$ cat src/rtl/posit_decode_pipe.sv
// Purpose: parametrised posit decoder -> sign, zero/NaR flags, signed scale, MSB-aligned fraction.
// Latency: 3 cycles from accepted input to out_valid; one decode per cycle sustained.
// Backpressure: global stall while out_valid && !out_ready; every stage holds and in_ready drops.
//
// Ports:
//   clk, rst_n            clock (rising edge), asynchronous active-low reset
//   in_valid/in_ready     input handshake; in_posit is the raw NBITS-wide posit pattern
//   out_valid/out_ready   output handshake
//   out_sign              sign bit of the input posit
//   out_zero, out_nar     input was all zeros / input was 1 followed by zeros
//   out_scale             signed regime*2^ES + exponent (0 for zero and NaR)
//   out_frac              fraction without hidden bit, MSB-aligned, zero-padded (0 for zero and NaR)
module posit_decode_pipe #(
  parameter int NBITS = 16,
  parameter int ES    = 1,
  parameter int SW    = $clog2(NBITS) + ES + 2,
  parameter int FW    = NBITS - 3 - ES
) (
  input  logic                 clk,
  input  logic                 rst_n,
  input  logic                 in_valid,
  output logic                 in_ready,
  input  logic [NBITS-1:0]     in_posit,
  output logic                 out_valid,
  input  logic                 out_ready,
  output logic                 out_sign,
  output logic                 out_zero,
  output logic                 out_nar,
  output logic signed [SW-1:0] out_scale,
  output logic [FW-1:0]        out_frac
);

  localparam int BW = NBITS - 1;      // body bits (everything below the sign)
  localparam int TW = BW - 2;         // body bits that can survive the shortest regime (== ES + FW)
  localparam int KW = $clog2(NBITS);  // holds run lengths up to BW
  localparam int RW = KW + 1;         // signed regime width
  localparam int EW = (ES > 0) ? ES : 1;

  // Global stall: the whole pipe freezes when the output register cannot drain.
  logic stall;
  assign stall    = out_valid && !out_ready;
  assign in_ready = !stall;

  // ---------------------------------------------------------------- S1
  logic          s1_vld;
  logic          s1_sign;
  logic          s1_zero;
  logic          s1_nar;
  logic [BW-1:0] s1_body;

  always_ff @(posedge clk or negedge rst_n) begin
    if (!rst_n) begin
      s1_vld  <= 1'b0;
      s1_sign <= 1'b0;
      s1_zero <= 1'b0;
      s1_nar  <= 1'b0;
      s1_body <= '0;
    end else if (!stall) begin
      s1_vld  <= in_valid;
      s1_sign <= in_posit[NBITS-1];
      s1_zero <= (in_posit == '0);
      s1_nar  <= in_posit[NBITS-1] && (in_posit[BW-1:0] == '0);
      // Negative posits decode as the magnitude of their two's complement.
      s1_body <= in_posit[NBITS-1] ? -in_posit[BW-1:0] : in_posit[BW-1:0];
    end
  end

  // ---------------------------------------------------------------- S2
  // Run length of the leading body bit; a run always has length >= 1.
  logic          run_bit;
  logic          run_end;
  logic [KW-1:0] run_len;
  logic [RW-1:0] regime_nxt;

  always_comb begin
    run_bit = s1_body[BW-1];
    run_len = '0;
    run_end = 1'b0;
    for (int i = BW - 1; i >= 0; i--) begin
      if (!run_end && (s1_body[i] == run_bit)) begin
        run_len = run_len + KW'(1);
      end else begin
        run_end = 1'b1;
      end
    end
    regime_nxt = run_bit ? ({1'b0, run_len} - RW'(1)) : -{1'b0, run_len};
  end

  logic                 s2_vld;
  logic                 s2_sign;
  logic                 s2_zero;
  logic                 s2_nar;
  logic signed [RW-1:0] s2_regime;
  logic [KW-1:0]        s2_shamt;
  logic [TW-1:0]        s2_tail;

  always_ff @(posedge clk or negedge rst_n) begin
    if (!rst_n) begin
      s2_vld    <= 1'b0;
      s2_sign   <= 1'b0;
      s2_zero   <= 1'b0;
      s2_nar    <= 1'b0;
      s2_regime <= '0;
      s2_shamt  <= '0;
      s2_tail   <= '0;
    end else if (!stall) begin
      s2_vld    <= s1_vld;
      s2_sign   <= s1_sign;
      s2_zero   <= s1_zero;
      s2_nar    <= s1_nar;
      s2_regime <= regime_nxt;
      // Dropping run+terminator (k+1 bits) from the body is the same as dropping
      // k-1 bits from the body with its top two bits already removed.
      s2_shamt  <= run_len - KW'(1);
      s2_tail   <= s1_body[TW-1:0];
    end
  end

  // ---------------------------------------------------------------- S3
  // A run that fills the body shifts everything out, giving exp = 0 and frac = 0.
  logic [TW-1:0]        tail_shift;
  logic [EW-1:0]        exp_bits;
  logic [FW-1:0]        frac_nxt;
  logic signed [SW-1:0] regime_sx;
  logic signed [SW-1:0] scale_nxt;
  logic                 special;

  assign tail_shift = s2_tail << s2_shamt;
  assign frac_nxt   = tail_shift[FW-1:0];
  assign special    = s2_zero || s2_nar;

  if (ES > 0) begin : g_exp
    assign exp_bits = tail_shift[TW-1:FW];
  end else begin : g_no_exp
    assign exp_bits = '0;
  end

  // The low ES bits of regime*2^ES are zero, so the exponent can be ORed in.
  assign regime_sx = SW'(s2_regime);
  assign scale_nxt = (regime_sx <<< ES) | SW'(exp_bits);

  always_ff @(posedge clk or negedge rst_n) begin
    if (!rst_n) begin
      out_valid <= 1'b0;
      out_sign  <= 1'b0;
      out_zero  <= 1'b0;
      out_nar   <= 1'b0;
      out_scale <= '0;
      out_frac  <= '0;
    end else if (!stall) begin
      out_valid <= s2_vld;
      out_sign  <= s2_sign;
      out_zero  <= s2_zero;
      out_nar   <= s2_nar;
      out_scale <= special ? '0 : scale_nxt;
      out_frac  <= special ? '0 : frac_nxt;
    end
  end

endmodule

$ cat config.mk
export PLATFORM = ihp-sg13g2
export DESIGN_NAME = posit_decode_pipe
export DESIGN_NICKNAME = d
export VERILOG_FILES = /design/src/rtl/posit_decode_pipe.sv
export SDC_FILE = /design/constraint.sdc
export NUM_CORES = 1
export LEC_CHECK = 0
export BUFFER_PORTS_ARGS = -buffer_cell sg13g2_buf_2
export CORE_MARGIN = 20
export CORE_UTILIZATION = 50
export CTS_CLUSTER_SIZE = 8
export DETAILED_ROUTE_END_ITERATION = 7
export PLACE_DENSITY = 0.76
export SETUP_SLACK_MARGIN = 0.4
export SLEW_MARGIN = 10
export SYNTH_ARGS = -nofsm -noshare
export SYNTH_HDL_FRONTEND = slang
export SYNTH_SLANG_ARGS = --single-unit
$ cat constraint.sdc
create_clock -name clk -period 3.8 [get_ports clk]
set_input_delay 0.38 -clock clk [delete_from_list [all_inputs] [get_ports clk]]
set_output_delay 0.38 -clock clk [all_outputs]
set_load 0.01 [all_outputs]
==> results of run 1 <==
==> state kept, by name, indices dropped and copies added (netlist names) <==
signal and cells:
out_frac 12, s2_nar 1, s1_nar 1, out_scale 6, s2_zero 1, out_sign 1
s1_vld 1, s1_sign 1, out_nar 1, out_zero 1, s2_regime 5, out_valid 1
s1_body 15, s1_zero 1, s2_vld 1, s2_sign 1, s2_tail 13, s2_shamt 4
==> path summary, 6_finish.rpt <==
check | from | end | slack (ns) | depth (start not counted)
worst max-delay path | s1_body[14] | s2_regime[2] | 2.17 | 9
worst min-delay path | in_valid | s1_vld | 0.24 | 2
worst max register to register | s1_body[14] | s2_regime[2] | 2.17 | 9
worst min register to register | s2_vld | out_valid | 0.28 | 1
max in group asynchronous | rst_n | out_scale[4] | 2.74 | 4
min in group asynchronous | rst_n | s2_tail[2] | 0.27 | 1
==> area by class of cell <==
type	instances	area [um2]	area share [%]
multi-input combinational	251	2800	38.1
inverter	29	158	2.15
clock buffer	17	392	5.34
sequential	67	3280	44.7
timing repair buffer	77	637	8.68
clock inverter	13	70.8	0.964
==> synth_stat cells <==
cell type | count | area share, %
a21o_1 | 5 | 0.99
a21oi_1 | 17 | 2.4
o21ai_1 | 44 | 6.2
buf_2 | 1 | 0.14
a22oi_1 | 23 | 3.9
nand2_2 | 1 | 0.17
xor2_1 | 15 | 3.4
and3_1 | 1 | 0.20
and4_1 | 1 | 0.23
nor2_1 | 20 | 2.3
nor3_1 | 4 | 0.56
nand2b_1 | 5 | 0.70
or4_1 | 2 | 0.45
and2_1 | 6 | 0.85
nor2b_1 | 6 | 0.85
buf_8 | 2 | 0.73
or2_1 | 3 | 0.42
a221oi_1 | 2 | 0.45
inv_1 | 29 | 2.5
nand3_1 | 1 | 0.14
nor4_1 | 1 | 0.17
nand2_1 | 41 | 4.6
a21oi_2 | 1 | 0.23
dfrbpq_1 | 67 | 51
buf_1 | 20 | 2.3
xnor2_1 | 3 | 0.68
nor3_2 | 2 | 0.51
nor2_2 | 1 | 0.17
or3_1 | 1 | 0.20
nor4_2 | 2 | 0.68
mux2_1 | 43 | 12
==> metal layers <==
| layer | part of all wire, % | vias up | global-route usage, % |
|---|---|---|---|
| Metal5 | 0 | - | 0 |
| Metal4 | 1.8 | 0 | 0 |
| Metal3 | 46 | 35 | 9.79 |
| Metal2 | 52 | 1209 | 15.0 |
| Metal1 | - | 1482 | - |
==> per-stage QoR <==
step           hold WS, ns  total power (W)  setup slack [ns]  std cells
6_report             0.239          0.00259              2.17        454
3_5_place_dp         0.276          0.00208              2.08        424
4_1_cts              0.229          0.00261              2.18        454
5_1_grt              0.217          0.00273              2.03        454
3_3_place_gp         0.273          0.00206              2.14        424
2_1_floorplan        0.262          0.00187              2.29        370
==> kinds of logic after synthesis <==
logic type | count (synthesis)
simple gates | 98
buf+inv | 52
mux | 43
flops | 67
xor+xnor | 18
compound gates | 92
==> where the power goes <==
| group | total (W) | switching [W] | internal, W |
|---|---|---|---|
| Combinational | 0.000688 | 0.000336 | 0.000352 |
| Clock | 0.000528 | 0.000200 | 0.000327 |
| Sequential | 0.00138 | 0.000114 | 0.00126 |
| Total | 0.00259 | 0.000650 | 0.00194 |
==> flow_summary_export.csv, run 1 <==
group,metric,value,unit
cts,cts_tree,"built",
layout,final_util,59.1,%
worst_setup_path,cpPeakStageDelay,0.24,ns
yosys,ys_ff_latch,67,
floorplanning,die_height,154,um
timing,finalSetupViolations,0,
worst_setup_path,critical_path_required,4.01,ns
cts,cts_setup_buffers,0,
status,outcome,"finished with violations",
cts,clkSlewWorstSetupHoldPaths,0.03,ns
power_and_ir_drop,peakVddDrop,0.00382,V
cts,ctsHtreeMaxLevel,4,
worst_setup_path,critical_path_class,"reg2reg",
layout,design_area,7340,um2
layout,syn_to_final_growth,13.9,%
run,cap_violations,0,
global_route,antenna_found_initial,0,
power_and_ir_drop,p_per_area,353,nW/um2
layout,fillers,654,
yosys,synthSimpleGateAreaFrac,13.2,%
global_route,grt_use_total,6.04,%
timing,fin_setup_tns,0,ns
timing,max_slew_margin,82.3,%
timing,skew,0.00551,ns
placed_design,io_buffer_count,43,
timing,rsz0062_at_grt,"false",
floorplanning,core_area,12400,um2
timing,tightest_slew,0.445,ns
route,drt-initial-drc-count,151,
timing,hold_viol_final,0,
cts,numCtsBuffers,17,
placed_design,dp_hpwl,7900,um
timing,fmax,614,MHz
worst_setup_path,path_cells,"buf_1 > inv_1 > a22oi_1 > a21o_1 > o21ai_1 > a22oi_1 > o21ai_1 > a21o_1 > a22oi_1",
yosys,synth_mux_area_share,12.1,%
power_and_ir_drop,power.leakage,361,nW
layout,final_cell_mix,"67 x dfrbpq_1, 44 x o21ai_1, 43 x mux2_1, 43 x buf_2, 42 x inv_1",
layout,antenna_cells,0,
worst_setup_path,cp_num_buf_inv,2,
floorplanning,start_util,51.9,%
yosys,synth-compound-area-share,14.1,%
floorplanning,rows,29,
yosys,synth_area,6440,um2
timing,timing.final.crit_share,42.9,%
worst_hold_path,holdCritPathClass,"in2reg",
worst_setup_path,path_max_fanout,7,
cts,cts_root_buf,"buf_4",
global_route,grt_max_degree,17,
worst_setup_path,crit_family,"compound AO/OA/AOI/OAI gates",
route,antenna_left,0,
timing,slew_viol_final,0,
route,drt-metal2-wl,5260,um
cts,clk_latency,0.34,ns
floorplanning,ioPinCount,44,
yosys,synthesis.nets,390,
yosys,synth_comb_area_leader,"compound AO/OA/AOI/OAI gates",
route,vias_per_cell,6.00,
worst_setup_path,crit_arrival,1.83,ns
worst_setup_path,end_kind,"flop",
cts,cts_resized,0,
yosys,synth_xor_area_share,4.06,%
route,drc,0,
layout,final_common_cell,"dfrbpq_1",
route,wl_metal3,4660,um
yosys,syn_inst,370,
route,wl,10100,um
worst_setup_path,crit_path_top_delay_cell,"dfrbpq_1",
route,wire_per_inst,22.3,um
yosys,ys_warn_count,1,
global_route,grt_overflow,0,
cts,cts_sinks,67,
yosys,seq_area_frac_synth,51.0,%
worst_setup_path,crit_path_start_kind,"flop",
floorplanning,num_tap_cells,0,
yosys,synth.avg_cell_area,17.4,um2
floorplanning,fp.dieW,154,um
placed_design,place_congestion,0.511,
route,vias,2726,
floorplanning,die-area,23600,um2
cts,clockBufferDepth,2,
layout,finish.net_count,463,
cts,hold_buffers,0,
status,violations,"fanout limit",
timing,period_minus_slack,1.63,ns
timing,drv_fanout,1,
placed_design,placed_cell_area,6880,um2
route,metal4_length,185,um
global_route,grt_pass1_wl,16200,um
worst_setup_path,crit_top_cell,"a22oi_1",
global_route,grt_pass1_vias,2711,
yosys,yosysUniqueCellTypes,31,
route,dr.pass1.iters,4,
layout,drive_gt1_share,14.8,%
Power figures use the tool's default switching activity.
==> inputs of run 2 (changes only) <==
--- a/config.mk
+++ b/config.mk
@@ -5,12 +5,13 @@
 export SDC_FILE = /design/constraint.sdc
 export NUM_CORES = 1
 export LEC_CHECK = 0
+export ABC_AREA = 1
 export BUFFER_PORTS_ARGS = -buffer_cell sg13g2_buf_2
 export CORE_MARGIN = 20
 export CORE_UTILIZATION = 50
 export CTS_CLUSTER_SIZE = 8
 export DETAILED_ROUTE_END_ITERATION = 7
-export PLACE_DENSITY = 0.76
+export PLACE_DENSITY = 0.75
 export SETUP_SLACK_MARGIN = 0.4
 export SLEW_MARGIN = 10
 export SYNTH_ARGS = -nofsm -noshare
==> constraint.sdc (replaced) <==
create_clock -name clk -period 1.7 [get_ports clk]
set_input_delay 0.17 -clock clk [delete_from_list [all_inputs] [get_ports clk]]
set_output_delay 0.17 -clock clk [all_outputs]
set_load 0.01 [all_outputs]
==> flow_summary_export.csv, run 2 <==
group,metric,value,unit
status,outcome,"finished with violations",
status,violations,"fanout limit",
worst_setup_path,end_kind,"flop",
layout,drive_gt1_share,18.2,%
cts,cts_tree,"built",
route,drc,0,
timing,rsz0062_at_grt,"true",
yosys,synth_common_cells,"84 x nand2_1, 72 x o21ai_1, 67 x dfrbpq_1",
cts,cts_sinks,67,
timing,finalSetupViolations,0,
placed_design,io_buffer_count,43,
yosys,yosysMostFrequentCell,"nand2_1",
floorplanning,core_area,12500,um2
worst_setup_path,crit_arrival,1.73,ns
yosys,synthesis.nets,473,
cts,ctsHtreeMaxLevel,4,
yosys,ys_warn_count,1,
cts,numCtsBuffers,17,
power_and_ir_drop,p_sw_share,28.1,%
power_and_ir_drop,power.leakage,330,nW
layout,fillers,668,
route,wl,12100,um
power_and_ir_drop,clockPowerShare,19.9,%
worst_setup_path,path_max_fanout,6,
timing,hold_viol_final,0,
cts,clockBufferDepth,2,
cts,clk_latency,0.33,ns
worst_hold_path,holdCritPathClass,"in2reg",
worst_setup_path,critical_path_class,"reg2reg",
route,vias,3384,
floorplanning,rows,29,
timing,timing.final.crit_share,90.0,%
floorplanning,die-area,23900,um2
worst_setup_path,crit_path_start_kind,"flop",
floorplanning,die_height,155,um
yosys,ys.flop_type,"dfrbpq_1",
global_route,antenna_found_initial,0,
timing,skew,0.00678,ns
power_and_ir_drop,intPower,0.00424,W
yosys,synth.avg_cell_area,14.5,um2
floorplanning,ioPinCount,44,
placed_design,placed_cell_area,7110,um2
yosys,seq_area_frac_synth,49.9,%
cts,cts_root_buf,"buf_4",
yosys,synth_area_leaders,"dfrbpq_1 50%, o21ai_1 9.9%, nand2_1 9.3%",
layout,antenna_cells,0,
run,cap_violations,0,
layout,syn_to_final_growth,21.0,%
yosys,ys_ff_latch,67,
floorplanning,start_util,52.5,%
route,antenna_left,0,
power_and_ir_drop,p_per_area,741,nW/um2
layout,biggestRegsByFlops,"s1_body x15, s2_tail x13, out_frac x12",
yosys,synth_top_area_share,49.9,%
route,dr.pass1.iters,4,
timing,drv_fanout,1,
power_and_ir_drop,peakVddDrop,0.0155,V
route,drt-initial-drc-count,184,
worst_setup_path,critical_path_required,1.90,ns
layout,final_common_cell,"nand2_1",
timing,max_slew_margin,91.4,%
timing,tightest_slew,0.217,ns
placed_design,dp_hpwl,8850,um
layout,final_cell_mix,"76 x nand2_1, 72 x o21ai_1, 70 x inv_1",
yosys,synth_area,6580,um2
power_and_ir_drop,p_seq_share,51.3,%
global_route,grt_pass1_vias,3333,
worst_setup_path,r2r_slack,0.17,ns
power_and_ir_drop,power.switching,0.00166,W
global_route,grt_pass1_wl,19300,um
route,vias_per_cell,5.81,
global_route,grt_max_degree,17,
timing,fin_setup_tns,0,ns
route,wire_per_inst,20.7,um
layout,final_util,63.5,%
timing,period_minus_slack,1.53,ns
cts,clkSlewWorstSetupHoldPaths,0.03,ns
placed_design,place_congestion,0.500,
layout,finish.net_count,591,
yosys,yosysUniqueCellTypes,26,
floorplanning,fp.dieW,155,um
yosys,synth.largest_area_cell,"dfrbpq_1",
layout,design_area,7960,um2
timing,fmax,653,MHz
global_route,grt_overflow,0,
layout,largest_register_ffs,15,
yosys,syn_inst,453,
floorplanning,num_tap_cells,0,
global_route,grt_use_total,7.02,%
timing,slew_viol_final,0,
power_and_ir_drop,pwr-share-comb,28.8,%
layout,regMostFlops,"s1_body",
[run 2: per-layer routing]
layer   wire, um  GRT usage [%]  up-vias
Metal4       733          0.615        2
Metal1         -              -     1766
Metal2      6250           17.5     1494
Metal5         7              0        -
Metal3      5080           10.9      122
[run 2: power groups by stage]
stage | Clock [W] | Sequential, W | Combinational (W)
6_report | 0.00117 | 0.00302 | 0.00170
5_1_grt | 0.00127 | 0.00307 | 0.00192
4_1_cts | 0.00120 | 0.00303 | 0.00166
3_5_place_dp | 0 | 0.00304 | 0.00158
3_3_place_gp | 0 | 0.00303 | 0.00154
2_1_floorplan | 0 | 0.00302 | 0.00108
[run 2: through the flow]
stage	power (W)	cells	worst slack, ns	hold WS [ns]
global route	0.00625	582	0.0928	0.0303
global placement	0.00457	517	0.221	0.277
floorplan	0.00410	453	0.419	0.267
finish	0.00590	582	0.169	0.0469
CTS	0.00589	575	0.315	0.0128
detailed placement	0.00462	517	0.0946	0.277
[run 2: worst paths after layout]
| check | start | end | cells after the start |
|---|---|---|---|
| setup / recovery | s1_body[14] | s2_shamt[3] | 15 |
| hold / removal | in_posit[15] | s1_nar | 3 |
| setup reg to reg | s1_body[14] | s2_shamt[3] | 15 |
| hold reg to reg | out_frac[9] | out_frac[9] | 2 |
| max in group asynchronous | rst_n | s1_zero | 3 |
| min in group asynchronous | rst_n | s2_tail[9] | 1 |
[run 2: cell type report]
| cell class | instances | area (um2) | share of cell area, % |
|---|---|---|---|
| sequential | 67 | 3290 | 41.3 |
| clock inverter | 13 | 70.8 | 0.889 |
| multi-input combinational | 303 | 2820 | 35.5 |
| inverter | 61 | 339 | 4.26 |
| timing repair buffer | 121 | 1050 | 13.2 |
| clock buffer | 17 | 392 | 4.92 |
[run 2: timing repair]
item	4_1_cts	5_1_grt
hold buffers	0	2
gates resized for setup	10	18
setup buffers	28	5
endpoints found under the hold margin	0	2
pin swaps	6	10
setup endpoints to repair	6	11
[run 2: kinds of logic (layout without fill, tap and decap cells)]
logic type / count (synthesis) / after routing / share of synthesized area (%)
AOI/OAI and AO/OA: 120 / 120 / 16.8
and+or+nand+nor: 160 / 160 / 19.8
buffers and inverters: 83 / 212 / 7.86
muxes: 9 / 9 / 2.48
DFF: 67 / 67 / 49.9
xor gates and xnor gates: 14 / 14 / 3.09
[run 2: worst max-delay path, stage by stage (launching register included)]
cell and delay [ns]:
dfrbpq_2 0.21, buf_8 0.09, nand3_1 0.09, nand2_2 0.06, nand2_2 0.06, nor3_2 0.19, inv_2 0.07, nor2_2 0.08
buf_1 0.09, buf_1 0.06, buf_1 0.07, buf_2 0.09, buf_8 0.07, buf_8 0.06, nand2_2 0.04, o21ai_1 0.05
==> inputs of run 3 (changes only) <==
--- a/config.mk
+++ b/config.mk
@@ -11,6 +11,7 @@
 export CORE_UTILIZATION = 50
 export CTS_CLUSTER_SIZE = 8
 export DETAILED_ROUTE_END_ITERATION = 7
+export HOLD_SLACK_MARGIN = 0.06
 export PLACE_DENSITY = 0.75
 export SETUP_SLACK_MARGIN = 0.4
 export SLEW_MARGIN = 10
==> flow_summary_export.csv, run 3 (same netlist as run 2, synthesis figures left out) <==
group,metric,value,unit
status,outcome,"finished with violations",
status,violations,"fanout limit",
placed_design,io_buffer_count,43,
timing,finalSetupViolations,0,
timing,max_slew_margin,91.4,%
global_route,grt_max_degree,17,
worst_setup_path,crit_family,"buffers and inverters",
timing,rsz0062_at_grt,"true",
power_and_ir_drop,power.leakage,325,nW
layout,antenna_cells,0,
cts,clkSlewWorstSetupHoldPaths,0.03,ns
cts,numCtsBuffers,17,
worst_setup_path,crit_arrival,1.72,ns
layout,biggestRegsByFlops,"s1_body x15, s2_tail x13, out_frac x12",
worst_setup_path,path_cells,"buf_8 > nand3_1 > nand2_2 > nand2_2 > nor3_2 > inv_2 > nor2_2 > buf_1 > buf_1 > buf_1 > buf_2 > buf_8 > buf_8 > nand2_2 > o21ai_1",
floorplanning,core_area,12500,um2
timing,skew,0.00719,ns
floorplanning,die_height,155,um
cts,cts_tree,"built",
route,drt-initial-drc-count,208,
route,vias_per_cell,5.71,
cts,cts_sinks,67,
layout,fillers,655,
placed_design,dp_hpwl,8850,um
route,dr.pass1.iters,4,
power_and_ir_drop,power,0.00591,W
placed_design,place_congestion,0.500,
timing,layout_setup_ws,0.176,ns
timing,tightest_slew,0.217,ns
global_route,antenna_found_initial,0,
worst_setup_path,critical_path_class,"reg2reg",
cts,clockBufferDepth,2,
cts,cts_root_buf,"buf_4",
cts,ctsHtreeMaxLevel,4,
worst_setup_path,r2r_slack,0.18,ns
worst_setup_path,crit_path_top_delay_cell,"dfrbpq_2",
route,vias,3370,
placed_design,dpl_worst_slack,0.0946,ns
timing,slew_viol_final,0,
layout,final_common_cell,"nand2_1",
global_route,grt_overflow,0,
worst_setup_path,critical_path_required,1.90,ns
route,wl,12100,um
power_and_ir_drop,peakVddDrop,0.0156,V
floorplanning,fp.dieW,155,um
run,cap_violations,0,
timing,fmax,656,MHz
timing,period_minus_slack,1.52,ns
worst_setup_path,path_max_fanout,6,
layout,regMostFlops,"s1_body",
global_route,grt_pass1_wl,19500,um
route,drc,0,
floorplanning,num_tap_cells,0,
worst_setup_path,end_kind,"flop",
floorplanning,die-area,23900,um2
timing,timing.final.crit_share,89.6,%
floorplanning,ioPinCount,44,
floorplanning,start_util,52.5,%
timing,drv_fanout,1,
layout,finish.net_count,599,
global_route,grt_use_total,7.05,%
route,antenna_left,0,
timing,fin_setup_tns,0,ns
layout,final_cell_mix,"76 x nand2_1, 72 x o21ai_1, 70 x inv_1",
global_route,grt_pass1_vias,3349,
layout,syn_to_final_growth,22.9,%
worst_setup_path,cpPeakStageDelay,0.21,ns
cts,clk_latency,0.33,ns
worst_setup_path,crit_path_start_kind,"flop",
power_and_ir_drop,p_per_area,731,nW/um2
worst_hold_path,holdCritPathClass,"in2reg",
layout,largest_register_ffs,15,
layout,drive_gt1_share,18.0,%
timing,hold_viol_final,0,
worst_setup_path,cp_num_buf_inv,8,
route,wire_per_inst,20.6,um
floorplanning,rows,29,
-- run 3: routing by layer --
| layer | routed length (um) | vias up | global-route usage [%] | part of all wire, % |
|---|---|---|---|---|
| Metal5 | 2 | - | 0 | 0.016 |
| Metal4 | 850 | 2 | 0.711 | 7.0 |
| Metal3 | 5050 | 120 | 10.7 | 42 |
| Metal2 | 6240 | 1466 | 17.7 | 51 |
| Metal1 | - | 1782 | - | - |
-- run 3: area by class of cell --
class / count / area, um2 / share of cell area [%]
sequential: 67 / 3290 / 40.6
multi-input combinational: 303 / 2820 / 34.9
timing repair buffer: 129 / 1180 / 14.6
clock buffer: 17 / 392 / 4.85
inverter: 61 / 339 / 4.19
clock inverter: 13 / 70.8 / 0.875
-- run 3: stage by stage --
stage	cells	hold WS [ns]	cell area [um2]	util, %
after floorplan	453	0.267	6580	-
after global placement	517	0.277	7110	56.8
after detailed placement	517	0.277	7110	56.8
after CTS	584	0.0603	7960	63.6
after global routing	590	0.0602	8090	64.6
final	590	0.0777	8090	64.6
-- run 3: report_power, final --
group	internal [W]	switching, W
clock network	0.000731	0.000441
registers	0.00282	0.000210
logic	0.000703	0.00101
-- run 3: worst paths after layout --
path,startpoint,end,cells after the start
worst max register to register,s1_body[14],s2_shamt[3],15
worst min-delay path,in_posit[6],s1_body[6],3
worst min register to register,out_frac[9],out_frac[9],2
worst max-delay path,s1_body[14],s2_shamt[3],15
max in group asynchronous,rst_n,s1_zero,4
min in group asynchronous,rst_n,s2_tail[9],2
-- run 3: repair_timing --
action | 4_1_cts | 5_1_grt
hold buffers | 9 | 1
hold endpoints to repair | 12 | 1
endpoints found under the setup margin | 6 | 11
setup buffers | 28 | 5
gates resized for setup | 10 | 18
pin swaps | 6 | 10
-- run 3: tightest hold or removal path: stages --
cell and delay (ns):
buf_2 0.07, xor2_1 0.08, a21oi_1 0.06
